This design was run with a modified .lib file in place of the original IHP SG13G2 PDK's. Gate delays, capacitances and power were changed (see the excerpt below), so these are not the results of the original IHP SG13G2. The PDK's .lef, .gds and wire RC files are unchanged.

<file path="src/rtl/dir_input_conditioner.sv">
// Four-button direction front end: synchronise, debounce, decode single presses into
// 3-bit codes with chord rejection. Optional auto-repeat is enabled by AUTO_REPEAT_EN.
module dir_input_conditioner #(
  parameter int DEBOUNCE_CYCLES = 16,
  parameter int CNT_W           = 16,
  parameter int REPEAT_CYCLES   = 1000
) (
  input  logic       clk,
  input  logic       reset,
  input  logic [3:0] btn_raw,
  output logic [2:0] dir_out,
  output logic       dir_valid,
  output logic       multi_err,
  output logic       btn_busy,
  output logic [7:0] press_count
);

  typedef enum logic [1:0] {
    ST_IDLE = 2'b00,
    ST_HELD = 2'b01
  } state_t;

  function automatic logic [2:0] popcount4(input logic [3:0] v);
    logic [2:0] c;
    c = 3'd0;
    for (int i = 0; i < 4; i++) begin
      c = c + {2'b00, v[i]};
    end
    return c;
  endfunction

  function automatic logic [2:0] encode_dir(input logic [3:0] onehot);
    logic [2:0] code;
    case (onehot)
      4'b0001: code = 3'b000;
      4'b0010: code = 3'b001;
      4'b0100: code = 3'b010;
      4'b1000: code = 3'b011;
      default: code = 3'b111;
    endcase
    return code;
  endfunction

  logic [3:0]       sync1_r;
  logic [3:0]       sync2_r;
  logic [3:0]       stable_r;
  logic [3:0]       stable_s;
  logic [3:0]       stable_d_r;
  logic [CNT_W-1:0] db_cnt_r [4];
  logic [CNT_W-1:0] db_cnt_s [4];
  logic [CNT_W-1:0] db_inc_s [4];
  logic [3:0]       rise_s;

  state_t     state_r, state_s;
  logic [2:0] dir_out_r, dir_out_s;
  logic       dir_valid_r, dir_valid_s;
  logic       multi_err_r, multi_err_s;
  logic       btn_busy_r, btn_busy_s;
  logic [7:0] press_count_r, press_count_s;

`ifdef AUTO_REPEAT_EN
  localparam int REP_W = $clog2(REPEAT_CYCLES + 1);
  logic [REP_W-1:0] rep_cnt_r, rep_cnt_s, rep_inc_s;
  logic [3:0]       rep_mask_r, rep_mask_s;
  logic             rep_armed_r, rep_armed_s;

  assign rep_inc_s = rep_cnt_r + REP_W'(1);
`endif

  // Two-stage synchroniser for the asynchronous buttons
  always_ff @(posedge clk) begin
    if (reset) begin
      sync1_r <= 4'b0000;
      sync2_r <= 4'b0000;
    end else begin
      sync1_r <= btn_raw;
      sync2_r <= sync1_r;
    end
  end

  // Debounce next-state: a level flips only after DEBOUNCE_CYCLES straight disagreements
  always_comb begin
    for (int i = 0; i < 4; i++) begin
      db_inc_s[i] = db_cnt_r[i] + CNT_W'(1);
      stable_s[i] = stable_r[i];
      db_cnt_s[i] = {CNT_W{1'b0}};
      if (sync2_r[i] != stable_r[i]) begin
        if (db_inc_s[i] == CNT_W'(DEBOUNCE_CYCLES)) begin
          stable_s[i] = ~stable_r[i];
          db_cnt_s[i] = {CNT_W{1'b0}};
        end else begin
          stable_s[i] = stable_r[i];
          db_cnt_s[i] = db_inc_s[i];
        end
      end else begin
        stable_s[i] = stable_r[i];
        db_cnt_s[i] = {CNT_W{1'b0}};
      end
    end
  end

  // Debounce state and the one-cycle delayed copy used for edge detection
  always_ff @(posedge clk) begin
    if (reset) begin
      stable_r   <= 4'b0000;
      stable_d_r <= 4'b0000;
      for (int i = 0; i < 4; i++) begin
        db_cnt_r[i] <= {CNT_W{1'b0}};
      end
    end else begin
      stable_r   <= stable_s;
      stable_d_r <= stable_r;
      for (int i = 0; i < 4; i++) begin
        db_cnt_r[i] <= db_cnt_s[i];
      end
    end
  end

  assign rise_s = stable_r & ~stable_d_r;

  // Press decode FSM: next state and next output values
  always_comb begin
    state_s       = state_r;
    dir_out_s     = dir_out_r;
    dir_valid_s   = 1'b0;
    multi_err_s   = 1'b0;
    press_count_s = press_count_r;
    btn_busy_s    = |stable_r;
`ifdef AUTO_REPEAT_EN
    rep_cnt_s     = rep_cnt_r;
    rep_mask_s    = rep_mask_r;
    rep_armed_s   = rep_armed_r;
`endif
    case (state_r)
      ST_IDLE: begin
        if (rise_s != 4'b0000) begin
          // Any rise with a single stable bit means that bit is the only one pressed
          if (popcount4(stable_r) == 3'd1) begin
            dir_valid_s   = 1'b1;
            dir_out_s     = encode_dir(stable_r);
            press_count_s = press_count_r + 8'd1;
`ifdef AUTO_REPEAT_EN
            rep_mask_s    = stable_r;
            rep_armed_s   = 1'b1;
`endif
          end else begin
            multi_err_s   = 1'b1;
`ifdef AUTO_REPEAT_EN
            rep_mask_s    = 4'b0000;
            rep_armed_s   = 1'b0;
`endif
          end
`ifdef AUTO_REPEAT_EN
          rep_cnt_s = {REP_W{1'b0}};
`endif
          state_s = ST_HELD;
        end else begin
          state_s = ST_IDLE;
        end
      end
      ST_HELD: begin
        if (stable_r == 4'b0000) begin
          state_s = ST_IDLE;
        end else begin
          state_s = ST_HELD;
`ifdef AUTO_REPEAT_EN
          if (stable_r != stable_d_r) begin
            rep_cnt_s = {REP_W{1'b0}};
          end else if (rep_armed_r && (stable_r == rep_mask_r)) begin
            if (rep_inc_s == REP_W'(REPEAT_CYCLES)) begin
              dir_valid_s   = 1'b1;
              press_count_s = press_count_r + 8'd1;
              rep_cnt_s     = {REP_W{1'b0}};
            end else begin
              rep_cnt_s = rep_inc_s;
            end
          end else begin
            rep_cnt_s = {REP_W{1'b0}};
          end
`endif
        end
      end
      default: begin
        state_s = ST_IDLE;
      end
    endcase
  end

  // FSM state and registered outputs
  always_ff @(posedge clk) begin
    if (reset) begin
      state_r       <= ST_IDLE;
      dir_out_r     <= 3'b111;
      dir_valid_r   <= 1'b0;
      multi_err_r   <= 1'b0;
      btn_busy_r    <= 1'b0;
      press_count_r <= 8'd0;
    end else begin
      state_r       <= state_s;
      dir_out_r     <= dir_out_s;
      dir_valid_r   <= dir_valid_s;
      multi_err_r   <= multi_err_s;
      btn_busy_r    <= btn_busy_s;
      press_count_r <= press_count_s;
    end
  end

`ifdef AUTO_REPEAT_EN
  // Auto-repeat tracking registers
  always_ff @(posedge clk) begin
    if (reset) begin
      rep_cnt_r   <= {REP_W{1'b0}};
      rep_mask_r  <= 4'b0000;
      rep_armed_r <= 1'b0;
    end else begin
      rep_cnt_r   <= rep_cnt_s;
      rep_mask_r  <= rep_mask_s;
      rep_armed_r <= rep_armed_s;
    end
  end
`endif

  assign dir_out     = dir_out_r;
  assign dir_valid   = dir_valid_r;
  assign multi_err   = multi_err_r;
  assign btn_busy    = btn_busy_r;
  assign press_count = press_count_r;

endmodule

</file>
<file path="config.mk">
export PLATFORM = ihp-sg13g2
export DESIGN_NAME = dir_input_conditioner
export DESIGN_NICKNAME = d
export VERILOG_FILES = /design/src/rtl/dir_input_conditioner.sv
export SDC_FILE = /design/constraint.sdc
export NUM_CORES = 1
export LEC_CHECK = 0
export BUFFER_PORTS_ARGS = -buffer_cell sg13g2_buf_2
export CORE_MARGIN = 17
export CORE_UTILIZATION = 47
export DETAILED_ROUTE_END_ITERATION = 8
export LIB_FILES = /design/modified/sg13g2_stdcell_typ_1p20V_25C.lib
export PLACE_DENSITY = 0.66
export SLEW_MARGIN = 0
export SYNTH_ARGS = -nofsm -noshare
export SYNTH_HDL_FRONTEND = slang
export SYNTH_SLANG_ARGS = --single-unit
</file>
<file path="constraint.sdc">
create_clock -name clk -period 2.58 [get_ports clk]
set_clock_uncertainty 0.2 [all_clocks]
set_input_delay 0.129 -clock clk [delete_from_list [all_inputs] [get_ports clk]]
set_output_delay 0.129 -clock clk [all_outputs]
set_load 0.02 [all_outputs]
</file>
<file path="ihp-sg13g2_excerpts/config.mk">
# Some lines of ihp-sg13g2/config.mk
# The design's config.mk overrides what is set with ?=.
export DONT_USE_CELLS += \
sg13g2_lgcp_1 \
sg13g2_sighold \
sg13g2_slgcp_1 \
sg13g2_dfrbp_2
export MIN_ROUTING_LAYER    ?= Metal2
export MAX_ROUTING_LAYER    ?= Metal5
</file>
<file path="ihp-sg13g2_excerpts/tech.lef">
# Some lines of ihp-sg13g2/lef/sg13g2_tech.lef
LAYER Metal1
  TYPE ROUTING ;
  DIRECTION HORIZONTAL ;
  PITCH 0.42 ;
  WIDTH 0.16 ;
END Metal1
LAYER Metal2
  TYPE ROUTING ;
  DIRECTION VERTICAL ;
  PITCH 0.48 ;
  WIDTH 0.20 ;
END Metal2
LAYER Metal3
  TYPE ROUTING ;
  DIRECTION HORIZONTAL ;
  PITCH 0.42 ;
  WIDTH 0.20 ;
END Metal3
LAYER Metal4
  TYPE ROUTING ;
  DIRECTION VERTICAL ;
  PITCH 0.48 ;
  WIDTH 0.20 ;
END Metal4
LAYER Metal5
  TYPE ROUTING ;
  DIRECTION HORIZONTAL ;
  PITCH 0.42 ;
  WIDTH 0.20 ;
END Metal5
# Some lines of ihp-sg13g2/lef/sg13g2_stdcell.lef
SITE CoreSite
  CLASS CORE ;
  SIZE 0.48 BY 3.78 ;
END CoreSite
</file>
<file path="ihp-sg13g2_excerpts/setRC.tcl">
# Some lines of ihp-sg13g2/setRC.tcl
# kohm/um and pF/um, for estimates until the routed wires are extracted.
set_layer_rc -layer Metal2 -resistance 2.53519E-03 -capacitance 1.69121E-04
set_layer_rc -layer Metal3 -resistance 1.54329E-03 -capacitance 1.82832E-04
set_layer_rc -layer Metal4 -resistance 6.31424E-04 -capacitance 1.66454E-04
set_layer_rc -layer Metal5 -resistance 6.84051E-04 -capacitance 8.57431E-05
set_wire_rc -signal -resistance 2.07259E-03 -capacitance 1.73072E-04
set_wire_rc -clock -resistance 2.48603E-03 -capacitance 1.44812E-04
</file>
<file path="ihp-sg13g2_excerpts/modified/cells.lib">
/* modified .lib: these are not the original PDK's values */
/* An excerpt, not the whole library; the values are the modified ones that the flow read. Cells:
   for some kinds of gate, the type with the most total area after synthesis of the first run. Some
   cells of the worst setup path after synthesis of the first run are included. Delay tables are
   given for some arcs of that path, cut to the rows and columns near its slews and loads. Where
   several tables fit an arc's edges, the slowest sets its delay; tables that set no delay on this
   path are left out. Further tables are examples, with their first few index points only.
   Everything else is left out. */
/* /design/modified/sg13g2_stdcell_typ_1p20V_25C.lib (modified) */
library (sg13g2_stdcell_typ_1p20V_25C) {
  delay_model : table_lookup;
  capacitive_load_unit (1,pf);
  leakage_power_unit : "1pW";
  time_unit : "1ns";
  voltage_unit : "1V";
  nom_voltage : 1.2;
  power_lut_template (POWER_7x7ds1) {
    variable_1 : input_transition_time;
    variable_2 : total_output_net_capacitance;
  }
  lu_table_template (TIMING_DELAY_7x7ds1) {
    variable_1 : input_net_transition;
    variable_2 : total_output_net_capacitance;
  }
  power_lut_template (passive_POWER_7x1ds1) {
    variable_1 : input_transition_time;
  }
  cell (sg13g2_a21o_1) {
    area : 12.7008;
    cell_leakage_power : 112.39;
    pin (X) {
      direction : "output";
      function : "((A1*A2)+B1)";
      timing () {
        related_pin : "A1";
        timing_sense : positive_unate;
        timing_type : combinational;
        cell_rise (TIMING_DELAY_7x7ds1) {
          index_1 ("0.0186, 0.0966");
          index_2 ("0.001, 0.0234");
          values ( \
            "0.0654226, 0.122683", \
            "0.0944808, 0.151842" \
          );
        }
      }
    }
    pin (A1) {
      direction : "input";
      capacitance : 0.00293499;
    }
    pin (A2) {
      direction : "input";
      capacitance : 0.00303193;
    }
    pin (B1) {
      direction : "input";
      capacitance : 0.00284216;
    }
  }
  cell (sg13g2_and3_1) {
    area : 12.7008;
    cell_leakage_power : 137.862;
    pin (X) {
      direction : "output";
      function : "(A*B*C)";
      timing () {
        related_pin : "A";
        timing_sense : positive_unate;
        timing_type : combinational;
        cell_rise (TIMING_DELAY_7x7ds1) {
          index_1 ("0.0186, 0.0966");
          index_2 ("0.001, 0.0234");
          values ( \
            "0.0845064, 0.155578", \
            "0.114398, 0.185949" \
          );
        }
      }
    }
    pin (A) {
      direction : "input";
      capacitance : 0.00235822;
    }
    pin (B) {
      direction : "input";
      capacitance : 0.0023384;
    }
    pin (C) {
      direction : "input";
      capacitance : 0.00234591;
    }
  }
  cell (sg13g2_buf_4) {
    area : 14.5152;
    cell_leakage_power : 253.015;
    pin (X) {
      direction : "output";
      function : "A";
      timing () {
        related_pin : "A";
        timing_sense : positive_unate;
        timing_type : combinational;
        cell_rise (TIMING_DELAY_7x7ds1) {
          index_1 ("0.0966, 0.174");
          index_2 ("0.001, 0.0936, 0.156");
          values ( \
            "0.167717, 0.282137, 0.347389", \
            "0.211683, 0.329788, 0.394787" \
          );
        }
        cell_fall (TIMING_DELAY_7x7ds1) {
          index_1 ("0.0186, 0.0966");
          index_2 ("0.001, 0.0936");
          values ( \
            "0.0930425, 0.188703", \
            "0.148769, 0.245932" \
          );
        }
      }
    }
    pin (A) {
      direction : "input";
      capacitance : 0.00373917;
    }
  }
  cell (sg13g2_dfrbpq_1) {
    area : 48.9888;
    cell_leakage_power : 316.52;
    pin (Q) {
      direction : "output";
      function : "IQ";
      timing () {
        related_pin : "CLK";
        timing_sense : non_unate;
        timing_type : rising_edge;
        cell_rise (TIMING_DELAY_7x7ds1) {
          index_1 ("0.0186, 0.0966");
          index_2 ("0.001, 0.0234");
          values ( \
            "0.162564, 0.230418", \
            "0.201638, 0.27009" \
          );
        }
      }
    }
    pin (CLK) {
      direction : "input";
      capacitance : 0.00268659;
      internal_power () {
        rise_power (passive_POWER_7x1ds1) {
          index_1 ("0.0186, 0.0966, 0.174");
          values ( \
            "0.00695948, 0.00671611, 0.00673275" \
          );
        }
      }
    }
    pin (D) {
      direction : "input";
      capacitance : 0.00137703;
    }
    pin (RESET_B) {
      direction : "input";
      capacitance : 0.00493406;
    }
    ff (IQ,IQN) {
      clear : "RESET_B'";
      clocked_on : "CLK";
      next_state : "D";
    }
  }
  cell (sg13g2_inv_1) {
    area : 5.4432;
    cell_leakage_power : 40.322;
    pin (Y) {
      direction : "output";
      function : "!(A)";
      timing () {
        related_pin : "A";
        timing_sense : negative_unate;
        timing_type : combinational;
        cell_rise (TIMING_DELAY_7x7ds1) {
          index_1 ("0.0186, 0.0966");
          index_2 ("0.001, 0.0234");
          values ( \
            "0.0213873, 0.0882928", \
            "0.0414267, 0.132474" \
          );
        }
      }
    }
    pin (A) {
      direction : "input";
      capacitance : 0.00306817;
    }
  }
  cell (sg13g2_mux2_1) {
    area : 18.144;
    cell_leakage_power : 118.243;
    pin (X) {
      direction : "output";
      function : "(!S*A0)+(S*A1)";
      timing () {
        related_pin : "S";
        timing_sense : negative_unate;
        timing_type : combinational;
        when : "(A0 * !A1)";
        cell_fall (TIMING_DELAY_7x7ds1) {
          index_1 ("0.174, 0.3294, 0.6408");
          index_2 ("0.001, 0.0234");
          values ( \
            "0.21066, 0.282477", \
            "0.243922, 0.315842", \
            "0.292575, 0.36452" \
          );
        }
      }
    }
    pin (A0) {
      direction : "input";
      capacitance : 0.0025303;
    }
    pin (A1) {
      direction : "input";
      capacitance : 0.002625;
    }
    pin (S) {
      direction : "input";
      capacitance : 0.00459578;
    }
  }
  cell (sg13g2_nand3_1) {
    area : 9.072;
    cell_leakage_power : 54.9264;
    pin (Y) {
      direction : "output";
      function : "!(A*B*C)";
    }
    pin (A) {
      direction : "input";
      capacitance : 0.00299496;
    }
    pin (B) {
      direction : "input";
      capacitance : 0.00312987;
    }
    pin (C) {
      direction : "input";
      capacitance : 0.00309834;
    }
  }
  cell (sg13g2_nand4_1) {
    area : 10.8864;
    pin (Y) {
      direction : "output";
      function : "!(A*B*C*D)";
      timing () {
        related_pin : "A";
        timing_sense : negative_unate;
        timing_type : combinational;
        cell_fall (TIMING_DELAY_7x7ds1) {
          index_1 ("0.0186, 0.0966, 0.174");
          index_2 ("0.001, 0.0234, 0.039");
          values ( \
            "0.0491423, 0.203141, 0.308495", \
            "0.0716241, 0.231771, 0.33752", \
            "0.0874646, 0.260361, 0.366775" \
          );
        }
      }
    }
    pin (A) {
      direction : "input";
      capacitance : 0.00298587;
    }
    pin (B) {
      direction : "input";
      capacitance : 0.00313075;
    }
    pin (C) {
      direction : "input";
      capacitance : 0.00315023;
    }
    pin (D) {
      direction : "input";
      capacitance : 0.00311931;
    }
  }
  cell (sg13g2_nor2_1) {
    area : 7.2576;
    cell_leakage_power : 62.1926;
    pin (Y) {
      direction : "output";
      function : "!(A+B)";
      internal_power () {
        related_pin : "B";
        rise_power (POWER_7x7ds1) {
          index_1 ("0.0186, 0.0966, 0.174");
          index_2 ("0.001, 0.0234");
          values ( \
            "0.00154586, 0.001835", \
            "0.00148813, 0.00165971", \
            "0.00159477, 0.0016444" \
          );
        }
      }
    }
    pin (A) {
      direction : "input";
      capacitance : 0.00322312;
    }
    pin (B) {
      direction : "input";
      capacitance : 0.0030942;
    }
  }
  cell (sg13g2_nor3_2) {
    area : 16.3296;
    pin (Y) {
      direction : "output";
      function : "!(A+B+C)";
      timing () {
        related_pin : "A";
        timing_sense : negative_unate;
        timing_type : combinational;
        cell_rise (TIMING_DELAY_7x7ds1) {
          index_1 ("0.0186, 0.0966, 0.174");
          index_2 ("0.001, 0.0468, 0.078");
          values ( \
            "0.0698204, 0.274513, 0.411829", \
            "0.0948904, 0.301871, 0.439684", \
            "0.109775, 0.323608, 0.461461" \
          );
        }
      }
    }
    pin (A) {
      direction : "input";
      capacitance : 0.00610527;
    }
    pin (B) {
      direction : "input";
      capacitance : 0.00609691;
    }
    pin (C) {
      direction : "input";
      capacitance : 0.00590616;
    }
  }
  cell (sg13g2_o21ai_1) {
    area : 9.072;
    cell_leakage_power : 67.1192;
    pin (Y) {
      direction : "output";
      function : "!((A1+A2)*B1)";
      timing () {
        related_pin : "A1";
        timing_sense : negative_unate;
        timing_type : combinational;
        cell_rise (TIMING_DELAY_7x7ds1) {
          index_1 ("0.0186, 0.0966, 0.174");
          index_2 ("0.001, 0.0234, 0.039");
          values ( \
            "0.0935781, 0.313078, 0.463378", \
            "0.133488, 0.358445, 0.509141", \
            "0.159438, 0.397271, 0.548519" \
          );
        }
      }
    }
    pin (A1) {
      direction : "input";
      capacitance : 0.00370871;
    }
    pin (A2) {
      direction : "input";
      capacitance : 0.00367466;
    }
    pin (B1) {
      direction : "input";
      capacitance : 0.00353059;
    }
  }
  cell (sg13g2_or3_1) {
    area : 12.7008;
    cell_leakage_power : 75.5923;
    pin (X) {
      direction : "output";
      function : "(A+B+C)";
      timing () {
        related_pin : "A";
        timing_sense : positive_unate;
        timing_type : combinational;
        cell_rise (TIMING_DELAY_7x7ds1) {
          index_1 ("0.0186, 0.0966, 0.174");
          index_2 ("0.001, 0.0234");
          values ( \
            "0.0600375, 0.122943", \
            "0.0980611, 0.161334", \
            "0.123912, 0.1882" \
          );
        }
      }
    }
    pin (A) {
      direction : "input";
      capacitance : 0.00199756;
    }
    pin (B) {
      direction : "input";
      capacitance : 0.00194628;
    }
    pin (C) {
      direction : "input";
      capacitance : 0.00185037;
    }
  }
  cell (sg13g2_tiehi) {
    area : 7.2576;
    cell_leakage_power : 45.2916;
    pin (L_HI) {
      direction : "output";
      function : "1";
    }
  }
  cell (sg13g2_xor2_1) {
    area : 14.5152;
    cell_leakage_power : 81.3195;
    pin (X) {
      direction : "output";
      function : "(A^B)";
      timing () {
        related_pin : "A";
        timing_sense : non_unate;
        timing_type : combinational;
        cell_rise (TIMING_DELAY_7x7ds1) {
          index_1 ("0.0186, 0.0966, 0.174");
          index_2 ("0.001, 0.0234, 0.039");
          values ( \
            "0.0599007, 0.19448, 0.286654", \
            "0.0890864, 0.228242, 0.320716", \
            "0.106947, 0.256663, 0.34991" \
          );
        }
      }
      internal_power () {
        related_pin : "B";
        rise_power (POWER_7x7ds1) {
          index_1 ("0.0186, 0.0966, 0.174");
          index_2 ("0.001, 0.0234, 0.039");
          values ( \
            "0.00601146, 0.00565724, 0.00547412", \
            "0.00542192, 0.00537496, 0.00525664", \
            "0.00529025, 0.00530816, 0.00522133" \
          );
        }
      }
    }
    pin (A) {
      direction : "input";
      capacitance : 0.00482603;
    }
    pin (B) {
      direction : "input";
      capacitance : 0.00431391;
    }
  }
}
</file>
The following results are with the modified .lib, not the original.
---- Word-level counts from Yosys, hierarchy flattened ----
Memory sizes are Yosys's and may differ from the RTL's.
Cells that the tools add are included.
word-level totals
  output and inout port bits .............. 14
  memories ................................ 1
  register bits ........................... 32
  memory bits (writable) .................. 64
memories
  name      depth  bits a word  rd ports  clocked after memory_dff  wr ports  line  RTL
  db_cnt_r  4      16           4         0                         4         49    logic [CNT_W-1:0] db_cnt_r [4];
cells by class
  multiplexer cells ....................... 21
  equality and inequality tests ........... 14
  reduce and logical (&&, ||, !) cells .... 10
  bitwise logic cells ..................... 12
  add/subtract/negate cells ............... 8
operator list
  cell                                                                    count
  16-bit two-way mux                                                      12
  16-bit by 1-bit adder with 16-bit output, second input constant         4
  16-bit by 5-bit equality test with 1-bit output, second input constant  4
  3-bit case mux with 4 select lines                                      1
  8-bit by 1-bit adder with 8-bit output, second input constant           1
  2-bit AND reduction                                                     4
  1-bit two-way mux                                                       7
  1-bit NOT                                                               6
  4-bit bitwise AND                                                       1
  4-bit by 1-bit equality test with 1-bit output, second input constant   1
  4-bit by 2-bit equality test with 1-bit output, second input constant   1
  4-bit by 3-bit equality test with 1-bit output, second input constant   1
  4-bit equality test, second input constant                              1
  4-bit zero test                                                         1
  1-bit != test                                                           4
  4-bit NOT                                                               1
  1-bit OR                                                                4
  2-bit case mux with 2 select lines                                      1
  4-bit nonzero test                                                      1
  4-bit OR reduction                                                      1
  2-bit by 1-bit adder with 3-bit output                                  1
  3-bit by 1-bit adder with 3-bit output                                  1
  3-bit by 1-bit equality test with 1-bit output, second input constant   1
  3-bit AND reduction                                                     1
  4 further kinds                                                         4

---- Logic depth before layout (Yosys ltp) ----
Gate-level depths: netlist of the first run.
An unclocked memory read counts as a cell.
  depth in word-level cells ............... 6
  gate-level depth with buffers ........... 8

---- Least setup slack after synthesis of the first run ----
OpenSTA, ideal clock, no wires.
  kind .................................... register to register
  start ................................... mem db_cnt_r[0][0]
  end ..................................... mem db_cnt_r[0][13]
  period minus slack after synthesis ...... 1625 ps
  path slack .............................. 955 ps
  setup time .............................. 127 ps
  cell stages (with the launch flop) ...... 8
  arrival time ............................ 1298 ps
  cells stage by stage .................... dfrbpq_1 nand4_1 buf_4 nor3_2 mux2_1 o21ai_1 buf_4 nor2_2
RTL lines
  what                line
  start: declaration  49

---- Cells and area after synthesis of the first run, for the excerpt's cell types ----
cells by type
  library cell                   count  area of all instances (µm²)
  dfrbpq_1                       95     4653.9
  nor2_1                         72     522.5
  xor2_1                         36     522.5
  mux2_1                         13     235.9
  nand3_1                        21     190.5
  nand4_1                        15     163.3
  buf_4                          7      101.6
  inv_1                          18     98.0
  a21o_1                         4      50.8
  and3_1                         4      50.8
  nor3_2                         3      49.0
  or3_1                          3      38.1
  o21ai_1                        4      36.3
  tiehi                          1      7.3
  types not in the excerpt (19)  152    1636.5
  total                          448    8357.1

---- Cell delays on the worst setup path before layout of the first run ----
OpenSTA, ideal clock, no wires.
launch
  kind .................................... register to register
  clock arrival at the launching flip-flop .. 0.0000 ns
arc by arc
  library cell  timing arc  transitions   input slew (ns)  fanout  load capacitance (pF)  arc delay (ns)  output arrival (ns)
  dfrbpq_1      CLK to Q    rise to rise  0.0000           5       0.0170                 0.2017          0.2017
  nand4_1       A to Y      rise to fall  0.0819           1       0.0036                 0.0857          0.2874
  buf_4         A to X      fall to fall  0.0742           7       0.0258                 0.1587          0.4461
  nor3_2        A to Y      fall to rise  0.0537           6       0.0216                 0.1738          0.6199
  mux2_1        S to X      rise to fall  0.1780           2       0.0069                 0.2303          0.8502
  o21ai_1       A1 to Y     fall to rise  0.0508           1       0.0039                 0.1387          0.9890
  buf_4         A to X      rise to rise  0.1201           10      0.0610                 0.2560          1.2449
  nor2_2        A to Y      rise to fall  0.1169           1       0.0014                 0.0534          1.2984
at the end point
  arrival time ............................ 1.2984 ns
  required time ........................... 2.2532 ns
  path slack .............................. 0.9549 ns

The following results are with the modified .lib, not the original.
==> reports/summary.md, run 1 <==
* 18.7 sq um — Avg Cell Area, Syn
* 48.9% — Starting Density
* 19 — IO buf count
* 17 — number of buffers created by CTS
* 0.0723 ns — worst hold-check slack
* 8.97% — share of post-route cells with drive strength above 1
* 0 — final setup fails
* 2.40 ns — arrival time of the worst setup path
* register — nature of the critical path endpoint
* 1 — number of buffer and inverter instances along the worst setup path
* 0.0171 sq mm — Core Region
* 0.00209 V — worst IR drop on VDD
* sg13g2_dfrbpq_1 (95), sg13g2_nor2_1 (72), sg13g2_xor2_1 (36) — cell types with the highest counts after synthesis
* 0 — DRC violation count after routing
* 20 — io pins
* 84.9% — final worst path period share
* 6 — Worst Reg-to-Reg Cells
* 0.457 — final estimated routing congestion in global placement
* Metal4 — highest metal layer used by the detailed router
* 118 — iteration-0 DRC count of the detailed router
* 0.382 uW — leakage power of the design
* 2.19 ns — shortest period the worst path allows
* 220 mW/mm^2 — cell area power density
* 0 ns — Sum Neg Setup Slack
* 587 — final net count
* register — sort of element at the start of the critical path
* 4 — number of optimization iterations in the first detailed-route pass
* 5.15% — all-layer global routing usage
* reg -> reg — path type of the worst min-delay path
* 4 — H-tree levels
* 34 — standard-cell row count
* 0 — initial antenna violation count
* fanout limit — violated checks
* finished, violations left — run status
* 7150 um — DP HPWL
* 1 — hold path depth
* 34 um — Metal4 layer wire length in the routed design
* simple AND/OR/NAND/NOR gates — dominant delay contributor by cell family on the critical path
* 0.429 ns — transition time at the pin with the least slew margin
* nand4_1, nor3_2, mux2_1, o21ai_1, buf_1, nor2_2 — cell breakdown of the critical path
* 0 — total congestion overflow after global routing
* 17 — maximum number of pins on one net before global-route repair
* sg13g2_buf_4 — clock root buffer master
* 16900 um — first-pass GRT wire length
* 2.79 ns — Critical Path RT
* 167 um — overall die width
* 55.7% — sequential-to-total area share from yosys stat
* no — unrepaired setup endpoints after global routing
* 0 — max capacitance violation total
* 0 — count of instances resized after the clock tree is built
* 0 — number of diodes
* 0.06 ns — Clk pin slew, worst setup/hold paths
* 167 um — chip height
* 5360 um — sum of routed wire segments on Metal2
* 5.12 — routed vias/inst
* done — TritonCTS clock tree
* 2969 — Via Count
* 95 — clock sinks
* 95 — synthesized flop and latch total
* 933 — filler cell count in the final layout
* 0 — final-report max-slew violation count
* 3069 — vias in the first global route
* 2 — maximum clock insertion buffer count
* 0.44 ns — largest stage delay on the critical path
* 0 — tapcell count
* 33 — synth unique cells
* 0 — count of nets left with antenna violations after detail routing
* 16.7 um — mean routed wirelength per cell
* sg13g2_dfrbpq_1 — library cell with the highest instance count after synthesis
* sg13g2_dfrbpq_1 — library cell occupying the most area in the post-synthesis netlist
* 6 — logic depth of the worst path, buffers included
* 0.00332 sq mm — multi-input logic area
* 55.7% — Yosys top cell area share
* 14.7% — Area Overhead vs Synth
* 0 — Final Hold Fails
* 4310 um — sum of Metal3 wire segment lengths after detailed routing
* 0.00465 sq mm — area taken by flip-flops and latches
* 0 — post-CTS repair timing setup buffer count
* 1 — Yosys Warn Count
* 0.00836 sq mm — area of the mapped netlist
* 448 — gate count of the mapped netlist
* reg -> reg — path type of the worst setup path
* sg13g2_buf_1 — critical-path cell with the highest stage delay
* 9700 um — Detailed Route WL
* 0.457 GHz — highest attainable clock frequency
* 82.9% — Slew HR
* 0.54 ns — latest clock arrival within the worst-skew pair
* sg13g2_dfrbpq_1 — dominant register cell in the synthesized netlist
* 8 — maximum fanout count along the critical path
* 1 — max-fanout violation count
* 0.0280 sq mm — Die Outline Area
* sg13g2_dfrbpq_1 (56%), sg13g2_nor2_1 (6.3%), sg13g2_xor2_1 (6.3%), sg13g2_xnor2_1 (5.4%), sg13g2_mux2_1 (2.8%) — leading cell types by total area after synthesis
## per-stage QoR
stage          power (uW)  util (%)  instances  setup slack, ns  area [sq um]
6_report             2110      56.1        580            0.390          9580
5_1_grt              2210      56.1        580            0.162          9580
4_1_cts              2130      56.1        580            0.368          9580
3_5_place_dp         1310      52.9        553            0.397          9030
3_3_place_gp         1310      52.9        553            0.468          9030
2_1_floorplan        1300         -        542            0.955          9040
## registers in the layout, summed over array words and instances, names as in the netlist
name and cells:
db_cnt_r 64, press_count 8, stable_d_r 4, stable_r 4
sync1_r 4, sync2_r 4, dir_out 3, btn_busy 1
dir_valid 1, multi_err 1, state_r 1
## power breakdown
part	internal [uW]	switching, uW
Clock	476	337
Sequential	1250	2.50
Combinational	16.4	29.3
Total	1740	368
## final timing paths
path	start	endpoint	slack [ns]
hold / removal	sync1_r[3]$_SDFF_PP0_	sync2_r[3]$_SDFF_PP0_	0.07
hold reg to reg	sync1_r[3]$_SDFF_PP0_	sync2_r[3]$_SDFF_PP0_	0.07
setup / recovery	db_cnt_r[0][0]$_SDFF_PP0_	db_cnt_r[0][8]$_SDFF_PP0_	0.39
setup reg to reg	db_cnt_r[0][0]$_SDFF_PP0_	db_cnt_r[0][8]$_SDFF_PP0_	0.39
## what timing repair did
item / 4_1_cts / 5_1_grt
hold endpoints to repair: 39 / 0
endpoints found under the setup margin: 0 / 0
hold buffers: 9 / 0
## per-layer routing
metal | vias up | global-route usage (%)
Metal5 | - | 0
Metal4 | 0 | 0
Metal3 | 12 | 8.35
Metal2 | 1242 | 12.7
Metal1 | 1715 | -
## cell type report
class / instances / area share (%)
clock buffers: 18 / 4.18
tie cells: 95 / 7.20
multi-input cells: 312 / 34.6
inverters: 18 / 1.02
flip-flops and latches: 95 / 48.6
repair buffers: 42 / 4.39
## cell usage in the layout (no fill, tap or decap)
cell type / netlist / layout
sg13g2_nor3_2: 3 / 3
sg13g2_nor2_2: 10 / 10
sg13g2_and4_1: 2 / 2
sg13g2_xnor2_1: 31 / 31
sg13g2_xor2_1: 36 / 36
sg13g2_a21oi_1: 5 / 5
sg13g2_nand2_1: 25 / 25
sg13g2_o21ai_1: 4 / 4
sg13g2_a21o_1: 4 / 4
sg13g2_nor2_1: 72 / 72
sg13g2_tiehi: 1 / 95
sg13g2_buf_8: 4 / 16
sg13g2_buf_4: 7 / 1
sg13g2_dlygate4sd3_1: 0 / 9
sg13g2_or2_1: 2 / 2
sg13g2_nor2b_1: 25 / 25
sg13g2_nand4_1: 15 / 15
sg13g2_nor3_1: 9 / 9
sg13g2_nor4_1: 9 / 9
sg13g2_nor4_2: 2 / 2
sg13g2_nand3b_1: 2 / 2
sg13g2_inv_1: 18 / 18
sg13g2_or3_1: 3 / 3
sg13g2_a22oi_1: 2 / 2
sg13g2_buf_1: 9 / 14
sg13g2_or4_1: 1 / 1
sg13g2_a221oi_1: 1 / 1
sg13g2_nand2b_1: 7 / 7
sg13g2_dfrbpq_1: 95 / 95
sg13g2_and2_1: 4 / 4
sg13g2_mux2_1: 13 / 13
sg13g2_nand3_1: 21 / 21
sg13g2_buf_2: 2 / 20
sg13g2_and3_1: 4 / 4
## cells by family after synthesis
group                  Yosys count  share of synthesized area (%)
buffers and inverters           40                           4.52
other                            1                         0.0868
XOR/XNOR                        67                           11.6
AO/OA/AOI/OAI                   16                           2.02
flip-flops                      95                           55.7
AND/OR/NAND/NOR                216                           23.2
multiplexers                    13                           2.82
Power figures use the tool's default switching activity.
==> run 2, diff against run 1 <==
==> constraint.sdc (replaced) <==
create_clock -name clk -period 2.1 [get_ports clk]
set_clock_uncertainty 0.2 [all_clocks]
set_input_delay 0.105 -clock clk [delete_from_list [all_inputs] [get_ports clk]]
set_output_delay 0.105 -clock clk [all_outputs]
set_load 0.02 [all_outputs]
The following results are with the modified .lib, not the original.
==> run 2 against run 1 <==
The flow still finishes with violations (fanout limit). Sequential power up 22%. Critical path type unchanged. Largest cell class unchanged. Global-route usage about the same. Total power up 23%. Hold slack better by 0.0011 ns. Highest routed layer unchanged. Largest power group unchanged. Sequential share of layout area down 0.12 points.
==> reports/summary.md, run 2 (synthesis gave the netlist of run 1 again) <==
* 0.00934 V — worst IR drop on VDD
* 0.0734 ns — worst hold-check slack
* 3088 — vias in the first global route
* 0.06 ns — Clk pin slew, worst setup/hold paths
* 9.09% — share of post-route cells with drive strength above 1
* 5.07 — routed vias/inst
* 0 — max capacitance violation total
* 0 — tapcell count
* 14.9% — Area Overhead vs Synth
* 0 — post-CTS repair timing setup buffer count
* 0.521 GHz — highest attainable clock frequency
* no — unrepaired setup endpoints after global routing
* 167 um — overall die width
* 17 — number of buffers created by CTS
* 5380 um — sum of routed wire segments on Metal2
* fanout limit — violated checks
* 0 — DRC violation count after routing
* sg13g2_dfrbpq_1 (95), sg13g2_tiehi (95), sg13g2_nor2_1 (72) — commonest cells after routing, fill and taps aside
* sg13g2_buf_4 — clock root buffer master
* 4 — number of optimization iterations in the first detailed-route pass
* 17 — maximum number of pins on one net before global-route repair
* 0 — number of diodes
* 40 um — Metal4 layer wire length in the routed design
* 0 — count of instances resized after the clock tree is built
* 0 — count of nets left with antenna violations after detail routing
* 4 — H-tree levels
* 7300 um — DP HPWL
* 1 — max-fanout violation count
* 0.400 ns — transition time at the pin with the least slew margin
* 590 — final net count
* 1 — hold path depth
* 0.52 ns — latest clock arrival within the worst-skew pair
* 2.12 ns — arrival time of the worst setup path
* 2 — maximum clock insertion buffer count
* 9740 um — Detailed Route WL
* 0 — initial antenna violation count
* 0.0171 sq mm — Core Region
* 0 — total congestion overflow after global routing
* register — sort of element at the start of the critical path
* 167 um — chip height
* 19 — IO buf count
* 91.4% — final worst path period share
* 0 ns — Sum Neg Setup Slack
* 2.30 ns — Critical Path RT
* 2958 — Via Count
* 6 — maximum fanout count along the critical path
* 0.379 uW — leakage power of the design
* 0.0280 sq mm — Die Outline Area
* 101 — iteration-0 DRC count of the detailed router
* 0 — Final Hold Fails
* 4320 um — sum of Metal3 wire segment lengths after detailed routing
* 64 — number of flip-flops under the largest register name
* finished, violations left — run status
* 6 — Worst Reg-to-Reg Cells
* 1.92 ns — shortest period the worst path allows
* reg -> reg — path type of the worst min-delay path
* 17300 um — first-pass GRT wire length
* 20 — io pins
* 95 — clock sinks
* 0.455 — final estimated routing congestion in global placement
* 5.13% — all-layer global routing usage
* 0 — final-report max-slew violation count
* 269 mW/mm^2 — cell area power density
* 34 — standard-cell row count
* register — nature of the critical path endpoint
* db_cnt_r — Top reg by flops
* 16.7 um — mean routed wirelength per cell
* reg -> reg — path type of the worst setup path
* 0 — final setup fails
* 84.0% — Slew HR
* 48.9% — Starting Density
* done — TritonCTS clock tree
[run 2: critical path: stages, from the launching register on]
cell and delay (ns):
sg13g2_dfrbpq_1 0.24, sg13g2_nand4_1 0.20, sg13g2_nor3_2 0.24, sg13g2_mux2_1 0.24, sg13g2_o21ai_1 0.26, sg13g2_buf_1 0.34
sg13g2_nor2_2 0.08
[run 2: worst paths after layout]
kind / startpoint / end / slack [ns]
worst min register to register: sync1_r[0]$_SDFF_PP0_ / sync2_r[0]$_SDFF_PP0_ / 0.07
worst min-delay path: sync1_r[0]$_SDFF_PP0_ / sync2_r[0]$_SDFF_PP0_ / 0.07
worst max-delay path: db_cnt_r[0][0]$_SDFF_PP0_ / db_cnt_r[0][4]$_SDFF_PP0_ / 0.18
worst max register to register: db_cnt_r[0][0]$_SDFF_PP0_ / db_cnt_r[0][4]$_SDFF_PP0_ / 0.18
[run 2: power by group]
group / internal (uW) / switching (uW) / total, uW
clock network: 583 / 414 / 997
logic: 20.3 / 36.2 / 56.5
registers: 1530 / 3.17 / 1530
total: 2130 / 453 / 2590
[run 2: through the flow]
| stage | cell area [sq um] | cells | worst slack, ns | total power [uW] | util [%] |
|---|---|---|---|---|---|
| floorplan | 9040 | 542 | 0.475 | 1600 | - |
| global placement | 9060 | 556 | 0.227 | 1600 | 53.0 |
| detailed placement | 9060 | 556 | 0.200 | 1610 | 53.0 |
| CTS | 9610 | 583 | 0.174 | 2620 | 56.2 |
| global route | 9610 | 583 | 0.00335 | 2710 | 56.2 |
| finish | 9610 | 583 | 0.180 | 2590 | 56.2 |
[run 2: timing repair]
action                                  in CTS  in global routing
hold buffers                                 9                  0
endpoints found under the hold margin       40                  0
endpoints found under the setup margin       0                  1
[run 2: metal layers]
layer / up-vias / global-route usage, % / part of all wire (%)
Metal4: 0 / 0 / 0.41
Metal1: 1719 / - / -
Metal3: 17 / 8.39 / 44
Metal5: - / 0 / 0
Metal2: 1222 / 12.6 / 55
[run 2: final cells by class]
class | count | area (sq um)
Clock buffer | 18 | 401
Fill cell | 944 | 7480
Inverter | 18 | 98.0
Multi-Input combinational cell | 312 | 3320
Sequential cell | 95 | 4650
Tie cell | 95 | 689
Timing Repair Buffer | 45 | 445
==> run 3, diff against run 2 <==
==> constraint.sdc (replaced) <==
create_clock -name clk -period 2.1 [get_ports clk]
set_clock_uncertainty 0.2 [all_clocks]
set_input_delay 0.315 -clock clk [delete_from_list [all_inputs] [get_ports clk]]
set_output_delay 0.315 -clock clk [all_outputs]
set_load 0.02 [all_outputs]
The following results are with the modified .lib, not the original.
==> run 3 against run 2 <==
The run still ends with fanout limit unresolved. Hold slack gained 0.0013 ns. Setup slack is essentially flat. Sequential share of layout area grew 0.17 points. Largest power group unchanged.
==> reports/summary.md, run 3 (synthesis gave the netlist of run 1 again) <==
* finished, violations left — run status
* fanout limit — violated checks
* simple AND/OR/NAND/NOR gates — dominant delay contributor by cell family on the critical path
* 129 — iteration-0 DRC count of the detailed router
* 48.9% — Starting Density
* 0 — number of diodes
* 1 — hold path depth
* 0 — total congestion overflow after global routing
* register — sort of element at the start of the critical path
* sg13g2_buf_1 — critical-path cell with the highest stage delay
* 2970 — Via Count
* done — TritonCTS clock tree
* 1 — number of buffer and inverter instances along the worst setup path
* 7310 um — DP HPWL
* 5.09 — routed vias/inst
* sg13g2_dfrbpq_1 (95), sg13g2_tiehi (95), sg13g2_nor2_1 (72) — commonest cells after routing, fill and taps aside
* 0 — count of nets left with antenna violations after detail routing
* 0.00332 sq mm — multi-input logic area
* 19 — IO buf count
* 0.455 — final estimated routing congestion in global placement
* 34 — standard-cell row count
* 0 — max capacitance violation total
* 14.5% — Area Overhead vs Synth
* 0 — initial antenna violation count
* 16.8 um — mean routed wirelength per cell
* no — unrepaired setup endpoints after global routing
* 3148 — vias in the first global route
* sync2_r[0]$_SDFF_PP0_ — end of the worst hold path
* nand4_1, nor3_2, mux2_1, o21ai_1, buf_1, nor2_2 — cell breakdown of the critical path
* 86.6% — Slew HR
* 4 — number of optimization iterations in the first detailed-route pass
* 2 — maximum clock insertion buffer count
* 2.13 ns — arrival time of the worst setup path
* 0.00187 V — worst IR drop on VDD
* 64 — number of flip-flops under the largest register name
* reg -> reg — path type of the worst min-delay path
* 6 — maximum fanout count along the critical path
* sg13g2_buf_4 — clock root buffer master
* 17400 um — first-pass GRT wire length
* db_cnt_r[0][0]$_SDFF_PP0_ — worst reg2reg startpoint
* 5.20% — all-layer global routing usage
* 17 — number of buffers created by CTS
* 0 — final setup fails
* 906 — filler cell count in the final layout
* 2.31 ns — Critical Path RT
* db_cnt_r[0][2]$_SDFF_PP0_ — end of the worst register-to-register path
* 0.30 ns — largest stage delay on the critical path
* 95 — clock sinks
* 6 — Worst Reg-to-Reg Cells
* 0.0171 sq mm — Core Region
* 0.06 ns — Clk pin slew, worst setup/hold paths
* db_cnt_r[0][0]$_SDFF_PP0_ — first element of the critical path
* 91.4% — final worst path period share
* 590 — final net count
* 1 — max-fanout violation count
* 0 — final-report max-slew violation count
* 9770 um — Detailed Route WL
* 0.0280 sq mm — Die Outline Area
* reg -> reg — path type of the worst setup path
* 0 — tapcell count
* 167 um — overall die width
* db_cnt_r — Top reg by flops
* 270 mW/mm^2 — cell area power density
* 20 — io pins
* 0 ns — Sum Neg Setup Slack
* register — nature of the critical path endpoint
* 0.00465 sq mm — area taken by flip-flops and latches
* 1.92 ns — shortest period the worst path allows
* sync1_r[0]$_SDFF_PP0_ — hold_sp
* 0.521 GHz — highest attainable clock frequency
* 17 — maximum number of pins on one net before global-route repair
* 167 um — chip height
* 9.26% — share of post-route cells with drive strength above 1
* 0.386 uW — leakage power of the design
* 0.53 ns — latest clock arrival within the worst-skew pair
* 0 — Final Hold Fails
* 2580 uW — total power after layout
* 4 — H-tree levels
* 0 — DRC violation count after routing
* 0.18 ns — worst reg2reg setup slack
* 0.336 ns — transition time at the pin with the least slew margin
-- run 3: cell count changes in the layout (fill, tap and decap cells not counted), sizes merged --
cell / previous run / this run
buf: 54 / 58
dlygate4sd3: 9 / 5
-- run 3: worst reg2reg max path, delay by kind of cell, from the launching register on --
family	cells	stage delay (ns)
AO/OA/AOI/OAI	1	0.26
multiplexers	1	0.25
buffers and inverters	1	0.30
AND/OR/NAND/NOR	3	0.54
flip-flops	1	0.24
-- run 3: per-stage QoR --
| stage | util, % | cell area [sq um] | hold WS (ns) | setup WS (ns) | instances |
|---|---|---|---|---|---|
| global route | 56.0 | 9570 | 0.0855 | 0.0194 | 583 |
| CTS | 55.9 | 9550 | 0.0752 | 0.0648 | 581 |
| finish | 56.0 | 9570 | 0.0748 | 0.180 | 583 |
| detailed placement | 53.1 | 9070 | 0.0602 | 0.0818 | 558 |
| global placement | 53.1 | 9070 | 0.0567 | 0.150 | 558 |
| floorplan | - | 9040 | 0.0545 | 0.475 | 542 |
-- run 3: layout make-up --
cell class / count / share of cell area, %
repair buffers: 45 / 4.28
clock buffers: 18 / 4.19
multi-input cells: 312 / 34.7
inverters: 18 / 1.02
flip-flops and latches: 95 / 48.6
tie cells: 95 / 7.20
-- run 3: where the power goes --
part | internal (uW) | total [uW] | switching (uW)
Clock | 584 | 997 | 413
Sequential | 1530 | 1530 | 3.07
Combinational | 16.9 | 52.1 | 35.2
-- run 3: timing repair --
action / 4_1_cts / 5_1_grt
hold buffers: 5 / 0
gates resized for setup: 0 / 2
endpoints found under the hold margin: 21 / 0
endpoints found under the setup margin: 0 / 9
setup buffers: 0 / 2
-- run 3: worst max path at each step --
stage / to / slack (ns) / cells after the start
after global placement: db_cnt_r[0][1]$_SDFF_PP0_ / 0.15 / 6
final: db_cnt_r[0][2]$_SDFF_PP0_ / 0.18 / 6
after floorplan: db_cnt_r[0][13]$_SDFF_PP0_ / 0.47 / 7
after detailed placement: db_cnt_r[0][5]$_SDFF_PP0_ / 0.08 / 6
after CTS: db_cnt_r[0][5]$_SDFF_PP0_ / 0.06 / 6
after global routing: db_cnt_r[0][3]$_SDFF_PP0_ / 0.02 / 6
-- run 3: routing by layer --
layer	routed length (um)	up-vias	global-route usage, %
Metal1	-	1717	-
Metal2	5290	1231	12.9
Metal3	4380	22	8.38
Metal4	97	0	0.0486
Metal5	0	-	0
